--- src/rtl/wb_pkg.sv ---
// Shared definitions for the Wishbone arbiter: FSM encoding, CTI codes,
// default widths and a small index helper.
package wb_pkg;

    typedef enum logic [1:0] {
        ST_IDLE  = 2'd0,
        ST_OWNED = 2'd1,
        ST_ABORT = 2'd2
    } arb_state_e;

    // Wishbone cycle type identifiers
    localparam logic [2:0] CTI_CLASSIC = 3'b000;
    localparam logic [2:0] CTI_CONST   = 3'b001;
    localparam logic [2:0] CTI_INCR    = 3'b010;
    localparam logic [2:0] CTI_EOB     = 3'b111;

    localparam int DEF_NUM_MASTERS = 2;
    localparam int DEF_DATA        = 32;
    localparam int DEF_ADDR        = 32;
    localparam int DEF_TIMEOUT     = 255;

    // Next index after idx, wrapping to 0 past n-1
    function automatic int wrap_inc(input int idx, input int n);
        return (idx + 1 >= n) ? 0 : idx + 1;
    endfunction

endpackage

--- src/rtl/wb_arbiter_if.sv ---
// Bus bundle between the requesting masters, the arbiter and the shared slave.
// The arbiter uses the slave modport (it serves the masters); the environment
// that drives requests and slave responses uses the master modport.
interface wb_arbiter_if import wb_pkg::*; #(
    parameter int NUM_MASTERS = DEF_NUM_MASTERS,
    parameter int DATA        = DEF_DATA,
    parameter int ADDR        = DEF_ADDR
);
    localparam int STRB = DATA / 8;

    logic [NUM_MASTERS-1:0]      m_cyc_i, m_stb_i, m_we_i;
    logic [NUM_MASTERS*ADDR-1:0] m_adr_i;
    logic [NUM_MASTERS*DATA-1:0] m_dat_i;
    logic [NUM_MASTERS*STRB-1:0] m_sel_i;
    logic [NUM_MASTERS-1:0]      m_ack_o, m_err_o;
    logic [DATA-1:0]             m_dat_o;

    logic                        s_cyc_o, s_stb_o, s_we_o;
    logic [ADDR-1:0]             s_adr_o;
    logic [DATA-1:0]             s_dat_o;
    logic [STRB-1:0]             s_sel_o;
    logic                        s_ack_i, s_err_i;
    logic [DATA-1:0]             s_dat_i;

    logic [NUM_MASTERS-1:0]      grant_o;
    logic [15:0]                 timeout_cnt_o;

    modport slave (
        input  m_cyc_i, m_stb_i, m_we_i, m_adr_i, m_dat_i, m_sel_i,
        input  s_ack_i, s_err_i, s_dat_i,
        output m_ack_o, m_err_o, m_dat_o,
        output s_cyc_o, s_stb_o, s_we_o, s_adr_o, s_dat_o, s_sel_o,
        output grant_o, timeout_cnt_o
    );

    modport master (
        output m_cyc_i, m_stb_i, m_we_i, m_adr_i, m_dat_i, m_sel_i,
        output s_ack_i, s_err_i, s_dat_i,
        input  m_ack_o, m_err_o, m_dat_o,
        input  s_cyc_o, s_stb_o, s_we_o, s_adr_o, s_dat_o, s_sel_o,
        input  grant_o, timeout_cnt_o
    );

endinterface

--- src/rtl/rr_pick.sv ---
// Combinational round-robin picker: first request at or after the pointer.
module rr_pick import wb_pkg::*; #(
    parameter int NUM_MASTERS = DEF_NUM_MASTERS,
    parameter int PTR_W       = 1
) (
    input  logic [NUM_MASTERS-1:0] i_req,
    input  logic [PTR_W-1:0]       i_ptr,
    output logic [NUM_MASTERS-1:0] o_gnt
);
    logic [PTR_W-1:0] w_idx;
    logic             w_found;

    // Walk the requesters starting at the pointer; first hit wins
    always_comb begin
        o_gnt   = '0;
        w_found = 1'b0;
        w_idx   = '0;
        for (int k = 0; k < NUM_MASTERS; k++) begin
            w_idx = PTR_W'((int'(i_ptr) + k) % NUM_MASTERS);
            if (!w_found && i_req[w_idx]) begin
                o_gnt[w_idx] = 1'b1;
                w_found      = 1'b1;
            end
        end
    end

endmodule

--- src/rtl/wb_arbiter.sv ---
// Round-robin Wishbone arbiter with stall timeout and post-abort lockout.
module wb_arbiter import wb_pkg::*; #(
    parameter int NUM_MASTERS = DEF_NUM_MASTERS,
    parameter int DATA        = DEF_DATA,
    parameter int ADDR        = DEF_ADDR,
    parameter int TIMEOUT     = DEF_TIMEOUT
) (
    input  logic        wb_clk,
    input  logic        rst_n,
    wb_arbiter_if.slave bus
);
    localparam int STRB  = DATA / 8;
    localparam int PTR_W = (NUM_MASTERS > 1) ? $clog2(NUM_MASTERS) : 1;

    arb_state_e             r_state, w_next;
    logic [NUM_MASTERS-1:0] r_grant, r_lock, w_req, w_pick;
    logic [PTR_W-1:0]       r_ptr, r_owner, w_pick_idx;
    logic [15:0]            r_wait, r_tcnt;
    logic                   w_own_cyc, w_own_stb, w_own_we, w_stall, w_tmo;
    logic [ADDR-1:0]        w_own_adr;
    logic [DATA-1:0]        w_own_dat;
    logic [STRB-1:0]        w_own_sel;

    // A master aborted by timeout stays out until it drops cyc once
    assign w_req = bus.m_cyc_i & ~r_lock;

    rr_pick #(.NUM_MASTERS(NUM_MASTERS), .PTR_W(PTR_W)) u_pick (
        .i_req (w_req),
        .i_ptr (r_ptr),
        .o_gnt (w_pick)
    );

    // Convert the one-hot pick into an index
    always_comb begin
        w_pick_idx = '0;
        for (int k = 0; k < NUM_MASTERS; k++)
            if (w_pick[k]) w_pick_idx = PTR_W'(k);
    end

    // Select the current owner's request lines
    always_comb begin
        w_own_cyc = 1'b0;
        w_own_stb = 1'b0;
        w_own_we  = 1'b0;
        w_own_adr = '0;
        w_own_dat = '0;
        w_own_sel = '0;
        for (int k = 0; k < NUM_MASTERS; k++) begin
            if (r_owner == PTR_W'(k)) begin
                w_own_cyc = bus.m_cyc_i[k];
                w_own_stb = bus.m_stb_i[k];
                w_own_we  = bus.m_we_i[k];
                w_own_adr = bus.m_adr_i[k*ADDR +: ADDR];
                w_own_dat = bus.m_dat_i[k*DATA +: DATA];
                w_own_sel = bus.m_sel_i[k*STRB +: STRB];
            end
        end
    end

    // Stalled strobe; timeout fires when this stall would bring the count to TIMEOUT
    assign w_stall = (r_state == ST_OWNED) && w_own_stb && !bus.s_ack_i && !bus.s_err_i;
    assign w_tmo   = w_stall && (({1'b0, r_wait} + 17'd1) >= 17'(TIMEOUT));

    // State register
    always_ff @(posedge wb_clk or negedge rst_n) begin
        if (!rst_n) r_state <= ST_IDLE;
        else        r_state <= w_next;
    end

    // Next-state logic
    always_comb begin
        w_next = r_state;
        case (r_state)
            ST_IDLE:  if (|w_pick) w_next = ST_OWNED;
            ST_OWNED: begin
                if (!w_own_cyc)  w_next = ST_IDLE;
                else if (w_tmo)  w_next = ST_ABORT;
            end
            default:  w_next = ST_IDLE;
        endcase
    end

    // Bus outputs: mirror owner to slave, route response back to owner only
    always_comb begin
        bus.s_cyc_o = 1'b0;
        bus.s_stb_o = 1'b0;
        bus.s_we_o  = 1'b0;
        bus.s_adr_o = '0;
        bus.s_dat_o = '0;
        bus.s_sel_o = '0;
        bus.m_ack_o = '0;
        bus.m_err_o = '0;
        bus.m_dat_o = '0;
        bus.grant_o = '0;
        if (r_state == ST_OWNED) begin
            bus.s_cyc_o = w_own_cyc;
            bus.s_stb_o = w_own_stb;
            bus.s_we_o  = w_own_we;
            bus.s_adr_o = w_own_adr;
            bus.s_dat_o = w_own_dat;
            bus.s_sel_o = w_own_sel;
            bus.m_dat_o = bus.s_dat_i;
            bus.m_ack_o = r_grant & {NUM_MASTERS{bus.s_ack_i}};
            bus.m_err_o = r_grant & {NUM_MASTERS{bus.s_err_i}};
            bus.grant_o = r_grant;
        end else if (r_state == ST_ABORT) begin
            bus.m_err_o = r_grant;
        end
    end

    assign bus.timeout_cnt_o = r_tcnt;

    // Grant, pointer, wait counter, timeout statistics and lockout
    always_ff @(posedge wb_clk or negedge rst_n) begin
        if (!rst_n) begin
            r_grant <= '0;
            r_owner <= '0;
            r_ptr   <= '0;
            r_wait  <= '0;
            r_tcnt  <= '0;
            r_lock  <= '0;
        end else begin
            r_lock <= r_lock & bus.m_cyc_i;
            case (r_state)
                ST_IDLE: begin
                    r_wait <= '0;
                    if (|w_pick) begin
                        r_grant <= w_pick;
                        r_owner <= w_pick_idx;
                        r_ptr   <= PTR_W'(wrap_inc(int'(w_pick_idx), NUM_MASTERS));
                    end
                end
                ST_OWNED: begin
                    if (!w_own_cyc) begin
                        r_wait <= '0;
                    end else if (w_tmo) begin
                        r_wait <= '0;
                        r_lock <= (r_lock & bus.m_cyc_i) | r_grant;
                        if (r_tcnt != 16'hFFFF) r_tcnt <= r_tcnt + 16'd1;
                    end else if (w_stall) begin
                        r_wait <= r_wait + 16'd1;
                    end else begin
                        r_wait <= '0;
                    end
                end
                default: r_wait <= '0;
            endcase
        end
    end

endmodule

--- src/flat_wrapper.sv ---
// flat-port wrapper written by rule: the top's interface ports become plain ports
module wb_arbiter_flat import wb_pkg::*;
#(
    parameter int NUM_MASTERS = DEF_NUM_MASTERS,
    parameter int DATA        = DEF_DATA,
    parameter int ADDR        = DEF_ADDR,
    parameter int TIMEOUT     = DEF_TIMEOUT
)
  (wb_clk, rst_n, bus_m_cyc_i, bus_m_stb_i, bus_m_we_i, bus_m_adr_i, bus_m_dat_i, bus_m_sel_i, bus_s_ack_i, bus_s_err_i, bus_s_dat_i, bus_m_ack_o, bus_m_err_o, bus_m_dat_o, bus_s_cyc_o, bus_s_stb_o, bus_s_we_o, bus_s_adr_o, bus_s_dat_o, bus_s_sel_o, bus_grant_o, bus_timeout_cnt_o);
  wb_arbiter_if #(.NUM_MASTERS(NUM_MASTERS), .DATA(DATA), .ADDR(ADDR)) bus_i ();
  input  logic wb_clk;
  input  logic rst_n;
  input wire logic [$bits(bus_i.m_cyc_i)-1:0] bus_m_cyc_i;
  input wire logic [$bits(bus_i.m_stb_i)-1:0] bus_m_stb_i;
  input wire logic [$bits(bus_i.m_we_i)-1:0] bus_m_we_i;
  input wire logic [$bits(bus_i.m_adr_i)-1:0] bus_m_adr_i;
  input wire logic [$bits(bus_i.m_dat_i)-1:0] bus_m_dat_i;
  input wire logic [$bits(bus_i.m_sel_i)-1:0] bus_m_sel_i;
  input wire logic [$bits(bus_i.s_ack_i)-1:0] bus_s_ack_i;
  input wire logic [$bits(bus_i.s_err_i)-1:0] bus_s_err_i;
  input wire logic [$bits(bus_i.s_dat_i)-1:0] bus_s_dat_i;
  output wire logic [$bits(bus_i.m_ack_o)-1:0] bus_m_ack_o;
  output wire logic [$bits(bus_i.m_err_o)-1:0] bus_m_err_o;
  output wire logic [$bits(bus_i.m_dat_o)-1:0] bus_m_dat_o;
  output wire logic [$bits(bus_i.s_cyc_o)-1:0] bus_s_cyc_o;
  output wire logic [$bits(bus_i.s_stb_o)-1:0] bus_s_stb_o;
  output wire logic [$bits(bus_i.s_we_o)-1:0] bus_s_we_o;
  output wire logic [$bits(bus_i.s_adr_o)-1:0] bus_s_adr_o;
  output wire logic [$bits(bus_i.s_dat_o)-1:0] bus_s_dat_o;
  output wire logic [$bits(bus_i.s_sel_o)-1:0] bus_s_sel_o;
  output wire logic [$bits(bus_i.grant_o)-1:0] bus_grant_o;
  output wire logic [$bits(bus_i.timeout_cnt_o)-1:0] bus_timeout_cnt_o;
  assign bus_i.m_cyc_i = bus_m_cyc_i;
  assign bus_i.m_stb_i = bus_m_stb_i;
  assign bus_i.m_we_i = bus_m_we_i;
  assign bus_i.m_adr_i = bus_m_adr_i;
  assign bus_i.m_dat_i = bus_m_dat_i;
  assign bus_i.m_sel_i = bus_m_sel_i;
  assign bus_i.s_ack_i = bus_s_ack_i;
  assign bus_i.s_err_i = bus_s_err_i;
  assign bus_i.s_dat_i = bus_s_dat_i;
  assign bus_m_ack_o = bus_i.m_ack_o;
  assign bus_m_err_o = bus_i.m_err_o;
  assign bus_m_dat_o = bus_i.m_dat_o;
  assign bus_s_cyc_o = bus_i.s_cyc_o;
  assign bus_s_stb_o = bus_i.s_stb_o;
  assign bus_s_we_o = bus_i.s_we_o;
  assign bus_s_adr_o = bus_i.s_adr_o;
  assign bus_s_dat_o = bus_i.s_dat_o;
  assign bus_s_sel_o = bus_i.s_sel_o;
  assign bus_grant_o = bus_i.grant_o;
  assign bus_timeout_cnt_o = bus_i.timeout_cnt_o;
  wb_arbiter #(.NUM_MASTERS(NUM_MASTERS), .DATA(DATA), .ADDR(ADDR), .TIMEOUT(TIMEOUT)) u_core (.wb_clk(wb_clk), .rst_n(rst_n), .bus(bus_i));
endmodule
--- config.mk ---
export PLATFORM = asap7
export DESIGN_NAME = wb_arbiter_flat
export DESIGN_NICKNAME = d
export VERILOG_FILES = /design/src/rtl/wb_pkg.sv /design/src/rtl/wb_arbiter_if.sv /design/src/rtl/rr_pick.sv /design/src/rtl/wb_arbiter.sv /design/src/flat_wrapper.sv
export SDC_FILE = /design/constraint.sdc
export NUM_CORES = 1
export LEC_CHECK = 0
export ABC_CLOCK_PERIOD_IN_PS = 340
export BUFFER_PORTS_ARGS = -buffer_cell BUFx2_ASAP7_75t_R
export CAP_MARGIN = 0
export CORE_UTILIZATION = 40
export CORNER = TC
export DETAILED_ROUTE_END_ITERATION = 8
export PLACE_DENSITY = 0.76
export SLEW_MARGIN = 20
export SYNTH_ARGS = -nofsm -noshare
export SYNTH_HDL_FRONTEND = slang
export SYNTH_SLANG_ARGS = --single-unit
export TNS_END_PERCENT = 1
--- constraint.sdc ---
# times in ps, capacitances in fF
create_clock -name wb_clk -period 340 [get_ports wb_clk]
set_input_delay 34 -clock wb_clk [delete_from_list [all_inputs] [get_ports wb_clk]]
set_output_delay 34 -clock wb_clk [all_outputs]
set_load 0.5 [all_outputs]
==> results.sh, run 1 <==
export IMPL_synth_flop_cell="DFFASRHQNx1"
export IMPL_synth_area_um2=46.90
export IMPL_cts_path_max_buffers=2
export IMPL_post_route_util_pct=63.35
export IMPL_pin_count=303
export IMPL_dr_pass1_iters=4
export IMPL_final_cell_area_um2=72.04
export IMPL_dieArea_um2=164.6
export IMPL_fin_crit_ps=324.3
export IMPL_via_per_inst=6.407
export IMPL_drive_gt1_share_pct=64.96
export IMPL_ir_drop_mv=6.726
export IMPL_n_antenna_cell=0
export IMPL_fin_setup_tns_ps=0
export IMPL_die_h_um=12.83
export IMPL_status="completed"
export IMPL_syn_to_final_growth_pct=53.59
export IMPL_seqCellArea_um2=11.75
export IMPL_place_worst_setup_slack_ps=14.26
export IMPL_leakage_nw=63.37
export IMPL_setup_violations=0
export IMPL_worstMarginPinSlew_ps=134.6
export IMPL_avgRoutedWirePerCell_um=2.041
export IMPL_num_rows=39
export IMPL_ant_nets=0
export IMPL_place_congestion=0.5478
export IMPL_synth_avg_cell_area_um2=0.1109
export IMPL_cp_arrival_ps=290
export IMPL_total_power_mw=0.8687
export IMPL_num_vias=5254
export IMPL_track_usage_pct=11.43
export IMPL_floorplan_initialDensity_pct=41.24
export IMPL_seq_area_frac_synth_pct=25.05
export IMPL_coreArea_um2=113.7
export IMPL_num_nets_final=920
export IMPL_multi_input_area_um2=31.61
export IMPL_grt_overflow_total=0
export IMPL_grt_pass1_vias=4832
export IMPL_hpwl_mm=1.402
export IMPL_power_density_nw_per_um2=12060
export IMPL_cts_setup_buffers=0
export IMPL_yosysWarnings=1
export IMPL_finClkSkew_ps=3.246
export IMPL_wl_m4_um=239
export IMPL_crit_type="register to primary output"
export IMPL_worstSetupStartpointType="register"
export IMPL_post_route_period_util_pct=95.39
export IMPL_grt_max_degree=72
export IMPL_io_buffers=302
export IMPL_synthCells=423
export IMPL_whs_ps=0.1548
export IMPL_grt_pass1_wl_mm=2.451
export IMPL_synth_cell_types=28
export IMPL_synthMostInstantiatedCell="AND2x2"
export IMPL_cts_hold_buf=0
export IMPL_clock_sink_count=31
export IMPL_r2r_slack_ps=16
export IMPL_path_clk_slew_ps=19
export IMPL_wl_m2_um=536
export IMPL_placed_cell_area_um2=71.03
export IMPL_yosys_top_cells_area="AND2x2, DFFASRHQNx1, AO21x1"
export IMPL_cap_violations=0
export IMPL_dp_cells=813
export IMPL_cts_root_buffer="BUFx4"
export IMPL_hold_class="primary input to async pin"
export IMPL_htree_levels=2
export IMPL_instances_no_fill=820
export IMPL_max_freq_ghz=3.083
export IMPL_yosys_area_top_type="AND2x2"
export IMPL_grt_setup_unrepaired="false"
export IMPL_n_fill_cell=665
export IMPL_clock_latency_ps=54
export IMPL_wl_m3_um=752
export IMPL_drt_iter0_markers=103
export IMPL_synthArstFlopShare_pct=100.0
export IMPL_drc=0
export IMPL_cp_required_ps=306
export IMPL_slew_viol_final=0
export IMPL_critPathCaptureType="primary output"
export IMPL_fin_ws_ps=15.69
export IMPL_wirelength_mm=1.674
export IMPL_maxSlewHeadroom_pct=57.93
export IMPL_dieWidth_um=12.83
export IMPL_netlist_area_leader_share_pct=27.60
export IMPL_hold_viol_final=0
export IMPL_cp_max_fo=69
export IMPL_cts_tree="built"
export IMPL_numCtsBuffers=5
export IMPL_synth_seq_cells=31
export IMPL_synth_commonest_cells="AND2x2, AO21x1, AND3x1"
==> power breakdown <==
part	switching [mW]	internal [mW]
Sequential	0.00872	0.0797
Clock	0.0350	0.0486
Combinational	0.283	0.413
Total	0.327	0.542
==> critical path, cell delays in order, from the launching register on <==
cell and delay (ps):
DFFASRHQNx1 74, INVx2 25, BUFx6f 38, AO21x1 39
AND2x2 20, BUFx2 18
==> cell families after synthesis <==
family                 share of synthesized area (%)
AND/OR/NAND/NOR                                45.48
AO/OA/AOI/OAI                                  17.59
XOR/XNOR                                       4.321
flip-flops                                     25.05
buffers and inverters                          7.460
other                                        0.09325
==> metal layers <==
metal	vias up	global-route usage (%)	part of all wire (%)
M5	0	5.041	8.7
M1	1996	-	-
M6	0	0	0
M3	481	22.54	45
M7	-	0	0
M2	2598	23.32	32
M4	179	5.222	14
==> worst paths after layout <==
path                                               end  cells after the start             start
max reg2reg                u_core.bus.timeout_cnt_o[3]                      6  u_core.r_wait[6]
min                        u_core.bus.timeout_cnt_o[0]                      1             rst_n
min reg2reg                               u_core.r_ptr                      1      u_core.r_ptr
min in group wb_clk                   u_core.r_lock[0]                      2    bus_m_cyc_i[0]
max                                     bus_s_adr_o[3]                      5    u_core.r_owner
max in group asynchronous             u_core.r_wait[1]                      1             rst_n
==> repair_timing <==
item                       in CTS  in global routing
hold endpoints to repair        0                  0
pin swaps                       0                  0
setup endpoints to repair      69                 49
gates resized for setup         4                  4
==> state kept, by name (all words and copies together), names as in the netlist <==
| signal | count |
|---|---|
| u_core.r_owner | 1 |
| u_core.r_lock | 2 |
| u_core.r_wait | 8 |
| u_core.r_state | 2 |
| u_core.r_grant | 1 |
| u_core.r_ptr | 1 |
| u_core.bus.timeout_cnt_o | 16 |
==> layout make-up <==
type                    instances  share of cell area, %
well taps                      78                  3.157
repair buffers                313                  32.22
clock buffers                   7                  1.235
inverters                      21                  1.316
multi-input cells             339                  43.88
flip-flops and latches         31                  16.31
tie cells                      31                  1.882
==> layout by cell type, fill, tap and decap left out <==
cell type / count
AOI211x1: 1
AND2x2: 148
NAND2x1: 7
OR5x1: 5
XNOR2x1: 7
BUFx6f: 4
DFFASRHQNx1: 31
BUFx2: 302
BUFx4: 5
OR4x1: 12
AND3x1: 39
INVx2: 2
NOR3x1: 1
AO21x1: 71
OR2x2: 3
AOI22x1: 1
NOR2x1: 10
OR3x1: 12
OAI21x1: 6
BUFx8: 1
INVx1: 19
AO22x1: 2
BUFx10: 1
XOR2x2: 2
AND4x1: 2
TIEHIx1: 31
AOI21x1: 3
XNOR2x2: 3
OA21x2: 4
BUFx3: 7
Note: power is estimated with default switching activity, not from simulation.
==> inputs of run 2 (changes only) <==
--- a/config.mk
+++ b/config.mk
@@ -6,7 +6,7 @@
 export NUM_CORES = 1
 export LEC_CHECK = 0
 export ABC_CLOCK_PERIOD_IN_PS = 340
-export BUFFER_PORTS_ARGS = -buffer_cell BUFx2_ASAP7_75t_R
+export BUFFER_PORTS_ARGS = -buffer_cell BUFx4_ASAP7_75t_R
 export CAP_MARGIN = 0
 export CORE_UTILIZATION = 40
 export CORNER = TC
==> run 2 against run 1 <==
  * Total power up 14%
  * Via count is 1.4% lower
  * Combinational power up 18%
  * Maximum frequency decreased by 1.9%
  * Largest power group unchanged
==> results.sh, run 2 (same netlist as run 1, synthesis figures left out) <==
export IMPL_combPwrFrac_pct=82.9
export IMPL_drt_iter0_markers=86
export IMPL_leakage_nw=81.81
export IMPL_hold_class="primary input to async pin"
export IMPL_cp_arrival_ps=297
export IMPL_wirelength_mm=1.809
export IMPL_n_antenna_cell=0
export IMPL_cts_tree="built"
export IMPL_cp_max_fo=69
export IMPL_worstSetupStartpointType="register"
export IMPL_num_rows=39
export IMPL_post_route_period_util_pct=97.21
export IMPL_cts_path_max_buffers=2
export IMPL_io_buffers=302
export IMPL_slowest_delay_ps=65
export IMPL_num_vias=5178
export IMPL_layout_common_cells="BUFx4, AND2x2, AO21x1"
export IMPL_power_density_nw_per_um2=12170
export IMPL_cp_slowest_cell="DFFASRHQNx1"
export IMPL_wl_m4_um=283
export IMPL_numCtsBuffers=5
export IMPL_clock_latency_ps=53
export IMPL_grt_overflow_total=0
export IMPL_num_nets_final=924
export IMPL_fin_crit_ps=330.5
export IMPL_cp_required_ps=306
export IMPL_grt_pass1_wl_mm=2.630
export IMPL_cap_violations=0
export IMPL_largest_reg_flops=16
export IMPL_crit_chain="BUFx3 > INVx2 > BUFx10 > AO21x1 > AND2x2 > BUFx4"
export IMPL_path_clk_slew_ps=19
export IMPL_finClkSkew_ps=2.791
export IMPL_crit_family="buffers and inverters"
export IMPL_crit_type="register to primary output"
export IMPL_ir_drop_mv=7.120
export IMPL_avgRoutedWirePerCell_um=2.195
export IMPL_grt_max_degree=72
export IMPL_dieArea_um2=164.6
export IMPL_cp_num_buf_inv=4
export IMPL_floorplan_initialDensity_pct=41.24
export IMPL_clockPowerShare_pct=8.3
export IMPL_wl_m3_um=781
export IMPL_critPathCaptureType="primary output"
export IMPL_drive_gt1_share_pct=65.15
export IMPL_max_freq_ghz=3.026
export IMPL_clock_sink_count=31
export IMPL_netSwitchingPower_mw=0.3292
export IMPL_whs_ps=5.000
export IMPL_syn_to_final_growth_pct=73.39
export IMPL_dr_pass1_iters=4
export IMPL_r2r_slack_ps=15
export IMPL_drc=0
export IMPL_setup_violations=0
export IMPL_mostFrequentLayoutCell="BUFx4"
export IMPL_hpwl_mm=1.529
export IMPL_pin_count=303
export IMPL_top_layer="M5"
export IMPL_maxSlewHeadroom_pct=71.40
export IMPL_coreArea_um2=113.7
export IMPL_post_route_util_pct=71.51
export IMPL_grt_pass1_vias=4797
export IMPL_hold_viol_final=0
export IMPL_intPower_mw=0.6605
export IMPL_track_usage_pct=12.67
export IMPL_fin_setup_tns_ps=0
export IMPL_p_sw_share_pct=33.26
export IMPL_ant_nets=0
export IMPL_cts_root_buffer="BUFx4"
export IMPL_die_h_um=12.83
export IMPL_worstMarginPinSlew_ps=91.54
export IMPL_grt_setup_unrepaired="false"
export IMPL_n_fill_cell=652
export IMPL_htree_levels=2
export IMPL_status="completed"
export IMPL_place_congestion=0.5523
export IMPL_via_per_inst=6.284
export IMPL_dieWidth_um=12.83
export IMPL_slew_viol_final=0
export IMPL_wl_m2_um=577
export IMPL_seqPwrFrac_pct=8.8
[run 2: final cells by class]
class	count	area, µm²	share of cell area [%]
Sequential cell	31	11.75	14.45
Multi-Input combinational cell	339	31.67	38.94
Inverter	21	0.9477	1.165
Tie cell	31	1.356	1.667
Timing Repair Buffer	317	32.44	39.89
Tap cell	78	2.274	2.797
Clock buffer	7	0.8894	1.094
[run 2: path summary, 6_finish.rpt]
kind | start | to | cells after the start
setup / recovery | u_core.r_owner | bus_s_adr_o[0] | 6
hold / removal | rst_n | u_core.r_state[1] | 2
setup reg to reg | u_core.r_wait[7] | u_core.bus.timeout_cnt_o[7] | 6
hold reg to reg | u_core.r_ptr | u_core.r_ptr | 1
max in group asynchronous | rst_n | u_core.bus.timeout_cnt_o[9] | 2
min in group wb_clk | bus_m_cyc_i[0] | u_core.r_lock[0] | 2
[run 2: what timing repair did]
item,4_1_cts,5_1_grt
setup buffers,0,1
hold buffers,1,0
hold endpoints to repair,31,0
setup endpoints to repair,69,69
gates resized for setup,5,7
[run 2: worst register-to-register path, stage by stage (launching register included)]
cell	delay [ps]
DFFASRHQNx1	65
OR4x1	40
OR4x1	43
OR5x1	57
BUFx3	35
OR4x1	40
XNOR2x2	30
[run 2: metrics by stage]
stage | worst slack (ps) | area (µm²) | std cells | total power, mW
floorplan | 19.99 | 48.22 | 453 | 0.5596
global placement | 23.32 | 80.02 | 815 | 0.9030
detailed placement | 20.40 | 80.02 | 815 | 0.9067
CTS | 3.942 | 81.04 | 823 | 0.9901
global route | 0.9371 | 81.33 | 824 | 1.031
finish | 9.500 | 81.33 | 824 | 0.9898
[run 2: power by group through the flow]
stage | Combinational [mW] | Clock, mW | Sequential (mW)
after floorplan | 0.472 | 0 | 0.0880
after global placement | 0.813 | 0 | 0.0895
after detailed placement | 0.817 | 0 | 0.0898
after CTS | 0.819 | 0.0837 | 0.0877
after global routing | 0.857 | 0.0870 | 0.0876
final | 0.821 | 0.0822 | 0.0869
[run 2: per-layer routing]
layer  track usage (%)  up-vias
M1                   -     2002
M2               25.70     2517
M4               7.263      196
M5               5.418        0
M7                   0        -
M3               24.08      463
M6                   0        0
==> inputs of run 3 (changes only) <==
--- a/config.mk
+++ b/config.mk
@@ -12,6 +12,7 @@
 export CORNER = TC
 export DETAILED_ROUTE_END_ITERATION = 8
 export PLACE_DENSITY = 0.76
+export SETUP_SLACK_MARGIN = 30.0
 export SLEW_MARGIN = 20
 export SYNTH_ARGS = -nofsm -noshare
 export SYNTH_HDL_FRONTEND = slang
==> run 3 against run 2 <==
  * Total power is 7.0% higher
  * Cell count is 1.3% higher
  * Sequential share of layout area is 0.49 points lower
  * Highest routed layer unchanged
  * Critical path type unchanged
  * Global-route usage hardly changed
  * Via count is 2.4% higher
  * First-iteration DRC count is 28% higher
  * Critical endpoint unchanged
==> results.sh, run 3 (same netlist as run 1, synthesis figures left out) <==
export IMPL_status="completed"
export IMPL_worstSetupStartpointType="register"
export IMPL_num_vias=5301
export IMPL_path_clk_slew_ps=20
export IMPL_dieWidth_um=12.83
export IMPL_place_worst_setup_slack_ps=24.67
export IMPL_n_antenna_cell=0
export IMPL_leakage_nw=86.68
export IMPL_avgRoutedWirePerCell_um=2.240
export IMPL_n_fill_cell=589
export IMPL_num_rows=39
export IMPL_drive_gt1_share_pct=65.92
export IMPL_post_route_util_pct=74.01
export IMPL_drc=0
export IMPL_fin_setup_tns_ps=0
export IMPL_cp_max_fo=56
export IMPL_critPathCaptureType="primary output"
export IMPL_mostFrequentLayoutCell="BUFx4"
export IMPL_placed_cell_area_um2=79.84
export IMPL_hold_viol_final=0
export IMPL_clock_latency_ps=54
export IMPL_wirelength_mm=1.870
export IMPL_drt_iter0_markers=110
export IMPL_setup_violations=0
export IMPL_cp_arrival_ps=282
export IMPL_cp_slowest_cell="DFFASRHQNx1"
export IMPL_grt_max_degree=71
export IMPL_via_per_inst=6.349
export IMPL_finClkSkew_ps=3.595
export IMPL_r2r_slack_ps=31
export IMPL_rr_endpoint="u_core.bus.timeout_cnt_o[3]"
export IMPL_numCtsBuffers=5
export IMPL_total_power_mw=1.059
export IMPL_cp_required_ps=306
export IMPL_r2r_start="u_core.r_owner"
export IMPL_ant_nets=0
export IMPL_slew_viol_final=0
export IMPL_ir_drop_mv=8.119
export IMPL_max_freq_ghz=3.169
export IMPL_io_buffers=302
export IMPL_grt_overflow_total=0
export IMPL_grt_pass1_wl_mm=2.643
export IMPL_coreArea_um2=113.7
export IMPL_worstMarginPinSlew_ps=77.89
export IMPL_dr_pass1_iters=3
export IMPL_largest_reg_flops=16
export IMPL_pin_count=303
export IMPL_hold_class="primary input to async pin"
export IMPL_rr_worst_depth=8
export IMPL_crit_family="buffers and inverters"
export IMPL_cts_root_buffer="BUFx4"
export IMPL_cp_depth=5
export IMPL_syn_to_final_growth_pct=79.45
export IMPL_die_h_um=12.83
export IMPL_slowest_delay_ps=69
export IMPL_grt_setup_unrepaired="true"
export IMPL_cp_num_buf_inv=3
export IMPL_num_nets_final=935
export IMPL_maxSlewHeadroom_pct=75.66
export IMPL_fin_crit_ps=315.6
export IMPL_place_congestion=0.5701
export IMPL_cts_tree="built"
export IMPL_track_usage_pct=12.69
export IMPL_floorplan_initialDensity_pct=41.24
export IMPL_post_route_period_util_pct=92.82
export IMPL_grt_pass1_vias=4816
export IMPL_crit_chain="INVx2 > AND2x4 > BUFx12f > AND2x2 > BUFx4"
export IMPL_fin_ws_ps=24.43
export IMPL_power_density_nw_per_um2=12590
export IMPL_cts_path_max_buffers=2
export IMPL_htree_levels=2
export IMPL_hpwl_mm=1.512
export IMPL_final_cell_area_um2=84.17
export IMPL_layout_common_cells="BUFx4, AND2x2, AO21x1"
export IMPL_cap_violations=0
export IMPL_dieArea_um2=164.6
export IMPL_clock_sink_count=31
export IMPL_crit_type="register to primary output"
## run 3: routing by layer
layer  wire length (µm)  track usage, %  vias to the layer above
M7                    0               0                        -
M1                    -               -                     2026
M4                  282           7.214                      177
M5                  161           5.543                        0
M2                  614           26.64                     2604
M6                    0               0                        0
M3                  812           23.34                      494
## run 3: what timing repair did
item,CTS,global route
pin swaps,0,10
endpoints found under the hold margin,31,0
setup endpoints to repair,76,77
gates resized for setup,13,34
setup buffers,2,7
hold buffers,1,0
gates cloned,0,5
## run 3: how the worst max path moves through the flow
stage	from	endpoint	slack, ps
after floorplan	u_core.r_wait[4]	u_core.bus.timeout_cnt_o[11]	22
after CTS	u_core.r_owner	bus_s_dat_o[26]	27
after global routing	u_core.r_state[0]	bus_s_adr_o[1]	19
final	u_core.r_state[0]	bus_s_adr_o[0]	24
after global placement	u_core.r_wait[6]	u_core.bus.timeout_cnt_o[7]	24
after detailed placement	u_core.r_wait[6]	u_core.bus.timeout_cnt_o[7]	25
## run 3: cell type report
cell class              count  area (µm²)  area share (%)
repair buffers            328       34.60           41.11
multi-input cells         339       32.54           38.66
flip-flops and latches     31       11.75           13.96
well taps                  78       2.274           2.702
tie cells                  31       1.356           1.611
inverters                  21      0.9914           1.178
clock buffers               6      0.5832          0.6929
clock inverters             1     0.07290         0.08661
## run 3: where the power goes
group / switching, mW / leakage (nW) / internal (mW) / total [mW]
Sequential: 0.00769 / 4.76 / 0.0796 / 0.0873
Clock: 0.0350 / 0.742 / 0.0306 / 0.0656
Combinational: 0.312 / 81.2 / 0.595 / 0.906
Total: 0.354 / 86.7 / 0.705 / 1.06
## run 3: per-stage QoR
step	hold slack [ps]	instances
2_1_floorplan	12.84	453
3_3_place_gp	50.23	813
3_5_place_dp	50.70	813
4_1_cts	6.140	823
5_1_grt	6.387	835
6_report	5.263	835
